--- src/rtl/seg7_pkg.sv ---
// Shared types, constants and the hex glyph decoder for the 7-segment scan controller.
package seg7_pkg;

  typedef enum logic [1:0] {
    IDLE  = 2'd0,
    BLANK = 2'd1,
    SHOW  = 2'd2
  } scan_state_t;

  // All segments off (active-low bus).
  localparam logic [6:0] SEG_BLANK = 7'h7F;

  // Active-low {g,f,e,d,c,b,a} glyphs for 0-9, A, b, C, d, E, F.
  function automatic logic [6:0] hex_to_seg(input logic [3:0] nib);
    logic [6:0] seg;
    case (nib)
      4'h0:    seg = 7'h40;
      4'h1:    seg = 7'h79;
      4'h2:    seg = 7'h24;
      4'h3:    seg = 7'h30;
      4'h4:    seg = 7'h19;
      4'h5:    seg = 7'h12;
      4'h6:    seg = 7'h02;
      4'h7:    seg = 7'h78;
      4'h8:    seg = 7'h00;
      4'h9:    seg = 7'h10;
      4'hA:    seg = 7'h08;
      4'hB:    seg = 7'h03;
      4'hC:    seg = 7'h46;
      4'hD:    seg = 7'h21;
      4'hE:    seg = 7'h06;
      4'hF:    seg = 7'h0E;
      default: seg = SEG_BLANK;
    endcase
    return seg;
  endfunction

endpackage

--- src/rtl/seg7_tick_gen.sv ---
// Loadable down-counter; tc is high while the count sits at zero.
// The scan FSM reloads it on every phase change, so one counter times both phases.
module seg7_tick_gen #(
  parameter int WIDTH = 4
) (
  input  logic             clk,
  input  logic             rst,
  input  logic             load,
  input  logic [WIDTH-1:0] load_val,
  output logic [WIDTH-1:0] cnt,
  output logic             tc
);

  // Count down to zero and hold; a load overrides the count.
  always_ff @(posedge clk) begin
    if (rst) begin
      cnt <= {WIDTH{1'b0}};
    end else if (load) begin
      cnt <= load_val;
    end else if (cnt != {WIDTH{1'b0}}) begin
      cnt <= cnt - WIDTH'(1);
    end else begin
      cnt <= cnt;
    end
  end

  assign tc = (cnt == {WIDTH{1'b0}});

endmodule

--- src/rtl/seg7_scan_ctrl.sv ---
// Time-multiplexed scan controller for an N-digit common-anode 7-segment bank.
// A loaded value waits in a shadow register and is committed to the display
// register only when leaving IDLE or at a frame boundary, so a frame never mixes values.
// Optional feature: define SEG7_SCAN_LZB_EN for leading-zero blanking.
module seg7_scan_ctrl
  import seg7_pkg::*;
#(
  parameter int NUM_DIGITS   = 4,
  parameter int SHOW_CYCLES  = 50000,
  parameter int BLANK_CYCLES = 16
) (
  input  logic                          clk,
  input  logic                          rst,
  input  logic                          enable,
  input  logic                          load,
  input  logic [4*NUM_DIGITS-1:0]       value,
  input  logic [NUM_DIGITS-1:0]         dp_in,
  output logic [6:0]                    seg_n,
  output logic                          dp_n,
  output logic [NUM_DIGITS-1:0]         an_n,
  output logic [$clog2(NUM_DIGITS)-1:0] digit_idx,
  output logic                          frame_done
);

  localparam int IDX_W   = $clog2(NUM_DIGITS);
  localparam int MAX_CYC = (SHOW_CYCLES > BLANK_CYCLES) ? SHOW_CYCLES : BLANK_CYCLES;
  localparam int CNT_W   = $clog2(MAX_CYC + 1);

  // The counter is loaded with (cycles - 1) and the phase ends on its zero cycle.
  localparam logic [CNT_W-1:0] SHOW_LOAD  = CNT_W'(SHOW_CYCLES - 1);
  localparam logic [CNT_W-1:0] BLANK_LOAD = CNT_W'(BLANK_CYCLES - 1);
  localparam logic [IDX_W-1:0] LAST_IDX   = IDX_W'(NUM_DIGITS - 1);
  localparam logic [NUM_DIGITS-1:0] ONE_HOT0 = {{(NUM_DIGITS-1){1'b0}}, 1'b1};

  scan_state_t             state_r, state_nxt_s;
  logic [IDX_W-1:0]        idx_r, idx_nxt_s;
  logic                    cnt_load_s;
  logic [CNT_W-1:0]        cnt_val_s;
  logic [CNT_W-1:0]        cnt_s;
  logic                    tc_s;
  logic                    frame_pulse_s;
  logic                    commit_s;

  logic [4*NUM_DIGITS-1:0] shadow_val_r, disp_val_r;
  logic [NUM_DIGITS-1:0]   shadow_dp_r, disp_dp_r;
  logic                    pending_r;

  logic [NUM_DIGITS-1:0]   lz_blank_s;
  logic [3:0]              nib_s;
  logic [6:0]              seg_sel_s;

  seg7_tick_gen #(.WIDTH(CNT_W)) u_tick (
    .clk      (clk),
    .rst      (rst),
    .load     (cnt_load_s),
    .load_val (cnt_val_s),
    .cnt      (cnt_s),
    .tc       (tc_s)
  );

  // Scan sequencing: next state, next digit, counter reloads, frame boundary and commit.
  always_comb begin
    state_nxt_s   = state_r;
    idx_nxt_s     = idx_r;
    cnt_load_s    = 1'b0;
    cnt_val_s     = {CNT_W{1'b0}};
    frame_pulse_s = 1'b0;
    commit_s      = 1'b0;
    if (!enable) begin
      state_nxt_s = IDLE;
      idx_nxt_s   = {IDX_W{1'b0}};
      cnt_load_s  = 1'b1;
    end else begin
      case (state_r)
        IDLE: begin
          state_nxt_s = BLANK;
          idx_nxt_s   = {IDX_W{1'b0}};
          cnt_load_s  = 1'b1;
          cnt_val_s   = BLANK_LOAD;
          commit_s    = pending_r;
        end
        BLANK: begin
          if (tc_s) begin
            state_nxt_s = SHOW;
            cnt_load_s  = 1'b1;
            cnt_val_s   = SHOW_LOAD;
          end else begin
            state_nxt_s = BLANK;
          end
        end
        SHOW: begin
          if (tc_s) begin
            state_nxt_s = BLANK;
            cnt_load_s  = 1'b1;
            cnt_val_s   = BLANK_LOAD;
            if (idx_r == LAST_IDX) begin
              idx_nxt_s     = {IDX_W{1'b0}};
              frame_pulse_s = 1'b1;
              commit_s      = pending_r;
            end else begin
              idx_nxt_s = idx_r + IDX_W'(1);
            end
          end else begin
            state_nxt_s = SHOW;
          end
        end
        default: begin
          state_nxt_s = IDLE;
          idx_nxt_s   = {IDX_W{1'b0}};
          cnt_load_s  = 1'b1;
        end
      endcase
    end
  end

  // FSM state and digit index registers.
  always_ff @(posedge clk) begin
    if (rst) begin
      state_r <= IDLE;
      idx_r   <= {IDX_W{1'b0}};
    end else begin
      state_r <= state_nxt_s;
      idx_r   <= idx_nxt_s;
    end
  end

  // Shadow capture on load, display commit at frame boundary; a same-cycle load re-arms pending.
  always_ff @(posedge clk) begin
    if (rst) begin
      shadow_val_r <= {(4*NUM_DIGITS){1'b0}};
      shadow_dp_r  <= {NUM_DIGITS{1'b0}};
      disp_val_r   <= {(4*NUM_DIGITS){1'b0}};
      disp_dp_r    <= {NUM_DIGITS{1'b0}};
      pending_r    <= 1'b0;
    end else begin
      if (load) begin
        shadow_val_r <= value;
        shadow_dp_r  <= dp_in;
      end else begin
        shadow_val_r <= shadow_val_r;
        shadow_dp_r  <= shadow_dp_r;
      end
      if (commit_s) begin
        disp_val_r <= shadow_val_r;
        disp_dp_r  <= shadow_dp_r;
      end else begin
        disp_val_r <= disp_val_r;
        disp_dp_r  <= disp_dp_r;
      end
      if (load) begin
        pending_r <= 1'b1;
      end else if (commit_s) begin
        pending_r <= 1'b0;
      end else begin
        pending_r <= pending_r;
      end
    end
  end

`ifdef SEG7_SCAN_LZB_EN
  // Digit i is a leading zero when it and every higher nibble are zero; digit 0 always shows.
  always_comb begin
    logic zero_run;
    zero_run   = 1'b1;
    lz_blank_s = {NUM_DIGITS{1'b0}};
    for (int i = NUM_DIGITS - 1; i >= 0; i--) begin
      zero_run      = zero_run & (disp_val_r[4*i +: 4] == 4'h0);
      lz_blank_s[i] = zero_run & (i != 0);
    end
  end
`else
  assign lz_blank_s = {NUM_DIGITS{1'b0}};
`endif

  // Segment pattern for the currently selected digit.
  always_comb begin
    nib_s = disp_val_r[{idx_r, 2'b00} +: 4];
    if (lz_blank_s[idx_r]) begin
      seg_sel_s = SEG_BLANK;
    end else begin
      seg_sel_s = hex_to_seg(nib_s);
    end
  end

  // Registered pin drivers; disable darkens the bank at the same edge the FSM drops to IDLE.
  always_ff @(posedge clk) begin
    if (rst) begin
      seg_n      <= SEG_BLANK;
      dp_n       <= 1'b1;
      an_n       <= {NUM_DIGITS{1'b1}};
      frame_done <= 1'b0;
    end else if (!enable) begin
      seg_n      <= SEG_BLANK;
      dp_n       <= 1'b1;
      an_n       <= {NUM_DIGITS{1'b1}};
      frame_done <= 1'b0;
    end else begin
      frame_done <= frame_pulse_s;
      case (state_r)
        SHOW: begin
          seg_n <= seg_sel_s;
          dp_n  <= ~disp_dp_r[idx_r];
          an_n  <= ~(ONE_HOT0 << idx_r);
        end
        IDLE, BLANK: begin
          seg_n <= SEG_BLANK;
          dp_n  <= 1'b1;
          an_n  <= {NUM_DIGITS{1'b1}};
        end
        default: begin
          seg_n <= SEG_BLANK;
          dp_n  <= 1'b1;
          an_n  <= {NUM_DIGITS{1'b1}};
        end
      endcase
    end
  end

  assign digit_idx = idx_r;

endmodule

--- config.mk ---
export PLATFORM = asap7
export DESIGN_NAME = seg7_scan_ctrl
export DESIGN_NICKNAME = d
export VERILOG_FILES = /design/src/rtl/seg7_pkg.sv /design/src/rtl/seg7_tick_gen.sv /design/src/rtl/seg7_scan_ctrl.sv
export SDC_FILE = /design/constraint.sdc
export NUM_CORES = 1
export LEC_CHECK = 0
export BUFFER_PORTS_ARGS = -buffer_cell BUFx3_ASAP7_75t_R
export CORE_MARGIN = 1.2
export CORE_UTILIZATION = 38
export CORNER = WC
export DETAILED_ROUTE_END_ITERATION = 10
export HOLD_SLACK_MARGIN = 8.0
export PLACE_DENSITY = 0.65
export SLEW_MARGIN = 5
export SYNTH_ARGS = -nofsm -noshare
export SYNTH_HDL_FRONTEND = slang
export SYNTH_HIERARCHICAL = 1
export SYNTH_MINIMUM_KEEP_SIZE = 0
export SYNTH_SLANG_ARGS = --single-unit
export TNS_END_PERCENT = 30
--- constraint.sdc ---
# times in ps, capacitances in fF
create_clock -name clk -period 500 [get_ports clk]
set_input_delay 100 -clock clk [delete_from_list [all_inputs] [get_ports clk]]
set_output_delay 100 -clock clk [all_outputs]
set_load 0.5 [all_outputs]
==> results_dict.tcl, run 1 <==
set metrics [dict create \
    power_leakage_nw 732 \
    first_global_vias 3290 \
    cp.arrival_ps 585 \
    power.density_nw_per_um2 4730 \
    setup_violations 0 \
    clock.fmax_mhz 2020 \
    syn_avg_cell_area_um2 0.126 \
    synth.cell_area_um2 56.8 \
    worstMarginPinSlew_ps 250 \
    dp_slack_ps 11.0 \
    crit_required_ps 591 \
    cp_top_family "simple AND/OR/NAND/NOR gates" \
    htree_levels 3 \
    cts_max_path_buffers 2 \
    vdd_drop_max_mv 1.22 \
    cpPeakStageDelay_ps 89 \
    worstReg2RegEnd "disp_val_r[14]$_SDFFE_PP0P_" \
    p_clk_share_pct 31.1 \
    syn_inst 449 \
    r2r_setup_slack_ps 5 \
    hold_buffers 0 \
    ys_warn_count 33 \
    areaGrowthSynthToFinish_pct 6.60 \
    layout.nets 471 \
    clock_sinks 74 \
    period_share_pct 98.9 \
    wirelength_um 842 \
    drv_cap 0 \
    antenna_left 0 \
    vias 3345 \
    rr_startpoint "u_tick/cnt[9]$_SDFFE_PP0P_" \
    crit_buf_inv 1 \
    portBuffers 38 \
    grt_pass1_wl_um 1430 \
    row_count 44 \
    rsz0062_at_grt "yes" \
    start_util_pct 39.3 \
    seqPwrFrac_pct 52.5 \
    min_to "u_tick/cnt[15]$_SDFFE_PP0P_" \
    die_w_um 14.6 \
    fillers 709 \
    drc_errors 0 \
    wl_per_cell_um 1.56 \
    combPwrFrac_pct 16.4 \
    grt_max_degree 42 \
    slew_headroom_pct 21.8 \
    overflow 0 \
    die-area_um2 214 \
    insertion_delay_ps 96 \
    outcome "complete, no violations" \
    dp_hpwl_um 621 \
    worstRegToRegCells 8 \
    cts_tree "done" \
    cp_common_cell "OA211x2" \
    path_cells "AND2x2 > AND5x1 > AND5x2 > AND3x1 > OA211x2 > BUFx6f > NAND2x1 > OA211x2" \
    antenna_cells 0 \
    layout-drive-gt1-share_pct 40.7 \
    timing.final.ws_setup_ps 5.42 \
    slew_violations 0 \
    crit_type "reg2reg" \
    worstHoldPathCells 2 \
    crit_slowest_cell "DFFHQNx1" \
    via_per_inst 6.19 \
    die_h_um 14.6 \
    core_um2 144 \
    crit_fanout 22 \
    clkSlewWorstSetupHoldPaths_ps 40 \
    place_congestion 0.515 \
    p_int_mw 0.204 \
    finalHoldViolCount 0 \
    grt_usage_pct 5.14 \
    hold_path_class "in2reg" \
    end_kind "register" \
    switching_share_pct 28.5 \
    cts_root_buffer "BUFx4" \
    period_minus_slack_ps 495 \
    utilization_pct 41.9 \
    dr.pass1.iters 3 \
    clock_skew_ps 7.50 \
    p_switching_mw 0.0815 \
    min_from "rst" \
    drtIter0Drc 84 \
    cp-start-kind "register" \
    cts_buffers 9 \
    ios 39 \
]
worst register-to-register path: stages (launching register included):
cell,delay (ps)
DFFHQNx1,89
AND2x2,38
AND5x1,67
AND5x2,73
AND3x1,50
OA211x2,53
BUFx6f,44
NAND2x1,23
OA211x2,54
power by group through the flow:
stage,combinational [mW],sequential [mW],clock [mW]
after CTS,0.0469,0.150,0.0909
final,0.0470,0.150,0.0890
after floorplan,0.0470,0.156,0
after global placement,0.0462,0.156,0
after detailed placement,0.0468,0.156,0
after global routing,0.0495,0.151,0.0960
metal layers:
layer  part of all wire, %  GRT usage, %  wire, um  vias to the layer above
M7                       0             0         0                        -
M6                       0             0         0                        0
M5                     3.1          1.93        26                        0
M4                     7.2          2.50        61                       25
M3                      44          9.14       369                       95
M2                      46          11.8       384                     1768
M1                       -             -         -                     1457
sequential cells by signal, indices dropped and copies added, names as in the netlist:
signal,count
pending_r,1
frame_done,1
state_r,2
shadow_dp_r,4
shadow_val_r,16
u_tick/cnt,16
an_n,4
disp_val_r,16
seg_n,7
digit_idx,2
disp_dp_r,4
dp_n,1
layout by cell type (no fill, tap or decap), types with 9 or more instances in the layout:
cell type	instances
OR3x1	11
AND3x1	11
AND2x2	26
BUFx3	40
XNOR2x2	9
NAND2x1	57
OA211x2	49
BUFx4	9
INVx1	51
DFFHQNx1	74
BUFx2	13
AO32x1	9
area by class of cell:
type,instances,area (um2),area share (%)
sequential,74,21.6,35.6
clock buffer,9,0.919,1.52
timing repair buffer,56,4.86,8.02
multi-input combinational,245,27.0,44.6
inverter,54,2.41,3.97
clock inverter,7,0.933,1.54
tap,88,2.57,4.24
tie,7,0.306,0.506
worst max-delay path by stage:
stage	to	cells past startpoint	slack (ps)	startpoint
after global placement	u_tick/cnt[8]$_SDFFE_PP0P_	8	12	u_tick/cnt[9]$_SDFFE_PP0P_
after floorplan	disp_dp_r[0]$_SDFFE_PP0P_	10	-36	u_tick/cnt[1]$_SDFFE_PP0P_
after CTS	u_tick/cnt[8]$_SDFFE_PP0P_	8	4	u_tick/cnt[2]$_SDFFE_PP0P_
final	disp_val_r[14]$_SDFFE_PP0P_	8	5	u_tick/cnt[9]$_SDFFE_PP0P_
after global routing	u_tick/cnt[8]$_SDFFE_PP0P_	8	-6	u_tick/cnt[2]$_SDFFE_PP0P_
after detailed placement	u_tick/cnt[8]$_SDFFE_PP0P_	8	11	u_tick/cnt[9]$_SDFFE_PP0P_
stage by stage:
stage               setup TNS (ps)  instances  instance area [um2]  hold slack, ps  power [mW]
floorplan                     -993        455                 57.8            94.9       0.203
global placement                 0        524                 58.6             103       0.202
detailed placement               0        524                 58.6             104       0.203
CTS                              0        540                 60.5            28.7       0.288
global route                 -55.6        540                 60.5            24.3       0.296
finish                           0        540                 60.5            30.1       0.286
what timing repair did:
item,4_1_cts,5_1_grt
setup buffers,0,0
gates resized for setup,0,3
setup endpoints to repair,0,18
No activity file was read; power rests on OpenSTA's default activity.
==> inputs of run 2 (changes only) <==
- ABC_AREA: default -> 1
==> run 2 against run 1 <==
Compared with the run above:
- power rose by 5.0%
- largest cell class unchanged
- die area is 5.0% higher
- fmax grew 1.2%
- clock skew decreased by 0.36 ps
- critical endpoint is now disp_val_r[12]$_SDFFE_PP0P_
- synthesized cell count is 5.8% higher
- synthesized area increased by 6.0%
- sequential share of layout area fell by 4.3 points
- global-route usage rose by 0.36 points
- final area up 14%
- first-iteration DRC count shrank 19%
- utilization up 2.4 points
==> results_dict.tcl, run 2 <==
set metrics [dict create \
    outcome "complete, no violations" \
    drtIter0Drc 68 \
    wl_per_cell_um 1.54 \
    layout-drive-gt1-share_pct 36.0 \
    antenna_left 0 \
    finalHoldViolCount 0 \
    syn_avg_cell_area_um2 0.127 \
    first_global_vias 3560 \
    rsz0062_at_grt "yes" \
    insertion_delay_ps 95 \
    die_h_um 15.0 \
    period_minus_slack_ps 489 \
    p_switching_mw 0.0930 \
    reg_top3 "disp_val_r x16, shadow_val_r x16, u_tick/cnt x16" \
    cp-start-kind "register" \
    clock_sinks 74 \
    syn_inst 475 \
    grt_usage_pct 5.50 \
    place_area_um2 65.7 \
    clock_skew_ps 7.15 \
    end_kind "register" \
    worstHoldPathCells 2 \
    combPwrFrac_pct 20.4 \
    setup_tns_ps 0 \
    r2r_setup_slack_ps 11 \
    ys_warn_count 33 \
    vdd_drop_max_mv 1.54 \
    setup_violations 0 \
    core_um2 156 \
    hold_path_class "in2reg" \
    htree_levels 3 \
    cts_root_buffer "BUFx4" \
    vias 3790 \
    grt_max_degree 26 \
    cts_max_path_buffers 2 \
    p_int_mw 0.207 \
    drc_errors 0 \
    layout.nets 563 \
    p_clk_share_pct 29.8 \
    hold_buffers 0 \
    power.density_nw_per_um2 4360 \
    dr.pass1.iters 3 \
    cp.arrival_ps 558 \
    rr_startpoint "u_tick/cnt[1]$_SDFFE_PP0P_" \
    power_leakage_nw 839 \
    crit_type "reg2reg" \
    cts_tree "done" \
    clock.fmax_mhz 2050 \
    via_per_inst 5.96 \
    stdcell_area_um2 68.9 \
    min_from "value[7]" \
    switching_share_pct 30.9 \
    start_util_pct 38.7 \
    place_congestion 0.538 \
    wl_m3_um 438 \
    worstReg2RegEnd "disp_val_r[12]$_SDFFE_PP0P_" \
    dp_hpwl_um 740 \
    fillers 803 \
    areaGrowthSynthToFinish_pct 14.5 \
    row_count 46 \
    die-area_um2 225 \
    drv_cap 0 \
    wirelength_um 980 \
    slew_headroom_pct 37.9 \
    crit_required_ps 569 \
    routed-wl-m4_um 57 \
    final_cell_mix "74 x DFFHQNx1, 67 x INVx1, 60 x NAND2x1, 41 x BUFx3, 36 x NOR2x1" \
    cts_buffers 9 \
    worstMarginPinSlew_ps 199 \
    worstRegToRegCells 12 \
    clkSlewWorstSetupHoldPaths_ps 40 \
    grt_pass1_wl_um 1620 \
    period_share_pct 97.7 \
    overflow 0 \
    synth.cell_area_um2 60.2 \
    antenna_cells 0 \
    min_to "shadow_val_r[7]$_SDFFE_PP0P_" \
    crit_fanout 8 \
    final_common_cell "DFFHQNx1" \
    seqPwrFrac_pct 49.8 \
    slew_violations 0 \
    m2_length_um 452 \
    ios 39 \
    die_w_um 15.0 \
    portBuffers 38 \
]
==> run 2: stage by stage <==
stage | util [%] | std cells | power (mW) | setup WS [ps] | hold slack (ps)
floorplan | - | 481 | 0.206 | -48.7 | 82.5
global placement | 42.2 | 605 | 0.214 | 11.8 | 86.4
detailed placement | 42.2 | 605 | 0.214 | 1.93 | 86.2
CTS | 43.5 | 622 | 0.300 | 0.444 | 30.4
global route | 44.3 | 636 | 0.311 | -4.01 | 24.3
finish | 44.3 | 636 | 0.301 | 11.4 | 32.4
==> run 2: how the worst max path moves through the flow <==
| stage | start | endpoint | slack, ps | cells past startpoint |
|---|---|---|---|---|
| after global routing | u_tick/cnt[1]$_SDFFE_PP0P_ | disp_val_r[12]$_SDFFE_PP0P_ | -4 | 12 |
| final | u_tick/cnt[1]$_SDFFE_PP0P_ | disp_val_r[12]$_SDFFE_PP0P_ | 11 | 12 |
| after CTS | u_tick/cnt[1]$_SDFFE_PP0P_ | u_tick/cnt[12]$_SDFFE_PP0P_ | 0.4 | 11 |
| after floorplan | u_tick/cnt[0]$_SDFFE_PP0P_ | u_tick/cnt[0]$_SDFFE_PP0P_ | -49 | 13 |
| after global placement | u_tick/cnt[5]$_SDFFE_PP0P_ | disp_val_r[11]$_SDFFE_PP0P_ | 12 | 12 |
| after detailed placement | u_tick/cnt[1]$_SDFFE_PP0P_ | disp_val_r[12]$_SDFFE_PP0P_ | 2 | 12 |
==> run 2: what timing repair did <==
action                     CTS  global route
pin swaps                    2             5
setup endpoints to repair    5            20
gates cloned                 0             1
resized for setup            2             3
setup buffers                1            13
==> run 2: layout make-up <==
type	instances	area [um2]	area share (%)
clock inverters	6	0.802	1.16
repair buffers	80	7.07	10.3
multi-input cells	291	31.8	46.1
inverters	76	3.69	5.35
clock buffers	10	1.04	1.50
flip-flops and latches	74	21.6	31.3
tie cells	7	0.306	0.444
well taps	92	2.68	3.89
==> run 2: worst max-delay path: stages (launching register included) <==
cell and delay, ps:
DFFHQNx1 100, NAND2x2 31, NOR2x2 28, NAND2x2 25, NOR3x1 25, NAND3x1 38, INVx2 22, OR2x2 41
AND3x2 36, NAND2x2 34, BUFx6f 40, NOR2x1 17, AOI211x1 23
==> run 2: power groups by stage <==
| stage | logic [mW] | registers [mW] | clock network (mW) |
|---|---|---|---|
| after floorplan | 0.0502 | 0.155 | 0 |
| after global placement | 0.0584 | 0.155 | 0 |
| after detailed placement | 0.0589 | 0.155 | 0 |
| after CTS | 0.0594 | 0.150 | 0.0906 |
| after global routing | 0.0647 | 0.150 | 0.0958 |
| final | 0.0614 | 0.150 | 0.0895 |
==> run 2: layer usage <==
| metal | vias to the layer above | GRT usage, % | part of all wire [%] |
|---|---|---|---|
| M7 | - | 0 | 0 |
| M6 | 0 | 0 | 0 |
| M5 | 0 | 2.29 | 3.2 |
| M4 | 26 | 1.83 | 5.8 |
| M3 | 115 | 9.87 | 45 |
| M2 | 2017 | 13.0 | 46 |
| M1 | 1632 | - | - |
==> inputs of run 3 (changes only) <==
- BUFFER_PORTS_ARGS: -buffer_cell BUFx3_ASAP7_75t_R -> -buffer_cell BUFx2_ASAP7_75t_R
- GPL_TIMING_DRIVEN: default -> 0
- PLACE_DENSITY: 0.65 -> default
==> run 3 against run 2 <==
Compared with the run above:
- the run now ends with setup timing unresolved
- non-clock buffer count increased by 25
- combinational power increased by 3.7%
- setup slack got worse by 27 ps
- final area increased by 3.6%
- sequential cell count unchanged
- register-to-register slack got worse by 27 ps
- first-iteration DRC count increased by 2.9%
- sequential power about the same
- utilization increased by 1.6 points
- fmax decreased by 5.2%
- critical endpoint is now u_tick/cnt[0]$_SDFFE_PP0P_
==> results_dict.tcl, run 3 (same netlist as run 2, synthesis figures left out) <==
set metrics [dict create \
    end_kind "register" \
    slew_headroom_pct 63.0 \
    place_congestion 0.544 \
    vias 3980 \
    via_per_inst 6.02 \
    worstReg2RegEnd "u_tick/cnt[0]$_SDFFE_PP0P_" \
    row_count 46 \
    layout.nets 588 \
    critical_path.startpoint "u_tick/cnt[5]$_SDFFE_PP0P_" \
    p_switching_mw 0.0938 \
    hold_buffers 0 \
    final_cell_mix "85 x BUFx2, 74 x DFFHQNx1, 67 x INVx1, 60 x NAND2x1, 36 x NOR2x1" \
    clock_skew_ps 7.10 \
    utilization_pct 45.9 \
    clkSlewWorstSetupHoldPaths_ps 40 \
    cp-start-kind "register" \
    outcome "finished, violations left" \
    antenna_cells 0 \
    clock.fmax_mhz 1940 \
    clock_sinks 74 \
    drv_cap 0 \
    dp_hpwl_um 782 \
    drc_errors 0 \
    r2r_setup_slack_ps -16 \
    antenna_left 0 \
    wirelength_um 1070 \
    crit_required_ps 593 \
    wl_m3_um 475 \
    dp_slack_ps -90.9 \
    first_global_vias 3752 \
    final_common_cell "BUFx2" \
    power_leakage_nw 892 \
    wl_per_cell_um 1.62 \
    cts_max_path_buffers 2 \
    m2_length_um 499 \
    vdd_drop_max_mv 1.31 \
    htree_levels 3 \
    layout-drive-gt1-share_pct 39.0 \
    cp.arrival_ps 608 \
    drtIter0Drc 70 \
    place_area_um2 66.2 \
    cts_root_buffer "BUFx4" \
    min_from "value[14]" \
    die_w_um 15.0 \
    crit_fanout 4 \
    core_um2 156 \
    seqPwrFrac_pct 47.7 \
    violations "setup timing" \
    cts_tree "done" \
    ios 39 \
    worstSetupEndpoint "u_tick/cnt[0]$_SDFFE_PP0P_" \
    worstMarginPinSlew_ps 118 \
    setup_violations 3 \
    hold_path_class "in2reg" \
    stdcell_area_um2 71.5 \
    timing.final.ws_setup_ps -15.5 \
    crit_type "reg2reg" \
    p_clk_share_pct 32.0 \
    fillers 833 \
    insertion_delay_ps 96 \
    switching_share_pct 29.8 \
    slew_violations 0 \
    grt_pass1_wl_um 1770 \
    combPwrFrac_pct 20.2 \
    grt_max_degree 15 \
    power.density_nw_per_um2 4410 \
    finalHoldViolCount 0 \
    reg_top3 "disp_val_r x16, shadow_val_r x16, u_tick/cnt x16" \
    cts_buffers 9 \
    period_minus_slack_ps 516 \
    areaGrowthSynthToFinish_pct 18.7 \
    finalPower_mw 0.315 \
    dr.pass1.iters 2 \
    period_share_pct 103 \
    worstRegToRegCells 13 \
    p_int_mw 0.220 \
    die_h_um 15.0 \
    start_util_pct 38.7 \
    grt_usage_pct 6.10 \
    die-area_um2 225 \
    overflow 0 \
    routed-wl-m4_um 55 \
    rsz0062_at_grt "yes" \
    portBuffers 38 \
    rr_startpoint "u_tick/cnt[5]$_SDFFE_PP0P_" \
]
## run 3: cell types whose count changed in the layout (fill, tap and decap cells not counted), moves of 2 or more
cell,previous run,this run
BUFx12f,0,3
BUFx2,31,85
BUFx3,41,8
INVx5,4,1
INVx6,0,2
## run 3: worst min-delay path by stage
stage	slack, ps	end	cells after the start
2_1_floorplan	83	disp_val_r[11]$_SDFFE_PP0P_	1
3_3_place_gp	85	disp_dp_r[0]$_SDFFE_PP0P_	1
3_5_place_dp	86	disp_dp_r[2]$_SDFFE_PP0P_	1
4_1_cts	30	shadow_val_r[11]$_SDFFE_PP0P_	2
5_1_grt	25	shadow_val_r[11]$_SDFFE_PP0P_	2
6_report	34	shadow_val_r[14]$_SDFFE_PP0P_	2
## run 3: layout make-up
cell class	count	area [um2]	area share, %
Buffer	33	3.48	4.88
Clock buffer	12	1.44	2.02
Clock inverter	4	0.875	1.22
Inverter	76	3.70	5.18
Multi-Input combinational cell	291	31.9	44.6
Sequential cell	74	21.6	30.2
Tap cell	92	2.68	3.75
Tie cell	7	0.306	0.428
Timing Repair Buffer	72	5.48	7.67
## run 3: critical path: stages, from the launching register on
cell and delay (ps):
DFFHQNx1 90, NAND2x1 35, NOR2x1 34, NAND2x2 27, NOR3x1 28, NAND3x1 32, INVx2 21, OR2x2 40
AND3x4 41, BUFx6f 27, AO21x2 43, AND2x2 32, AO21x1 33, AND3x2 26
## run 3: power groups by stage
stage | sequential, mW | clock, mW | combinational, mW
floorplan | 0.155 | 0 | 0.0502
global placement | 0.156 | 0 | 0.0571
detailed placement | 0.156 | 0 | 0.0576
CTS | 0.150 | 0.103 | 0.0625
global route | 0.151 | 0.107 | 0.0672
finish | 0.150 | 0.101 | 0.0637
## run 3: through the flow
step | cells | hold slack [ps] | TNS (ps)
after detailed placement | 611 | 85.6 | -2051
final | 661 | 33.7 | -30.5
after floorplan | 481 | 82.5 | -470
after global routing | 661 | 25.4 | -425
after global placement | 611 | 85.5 | -1819
after CTS | 652 | 30.4 | -78.4
## run 3: per-layer routing
| metal | vias up | global-route usage (%) | part of all wire (%) |
|---|---|---|---|
| M1 | 1682 | - | - |
| M2 | 2139 | 14.4 | 47 |
| M3 | 128 | 11.0 | 44 |
| M4 | 31 | 1.76 | 5.1 |
| M5 | 0 | 2.80 | 3.5 |
| M6 | 0 | 0 | 0 |
| M7 | - | 0 | 0 |
## run 3: repair_timing
item                                   4_1_cts  5_1_grt
gates resized for setup                      5       10
pin swaps                                   11       16
setup buffers                               25        9
setup endpoints to repair                   38       37
endpoints found under the hold margin        0        0
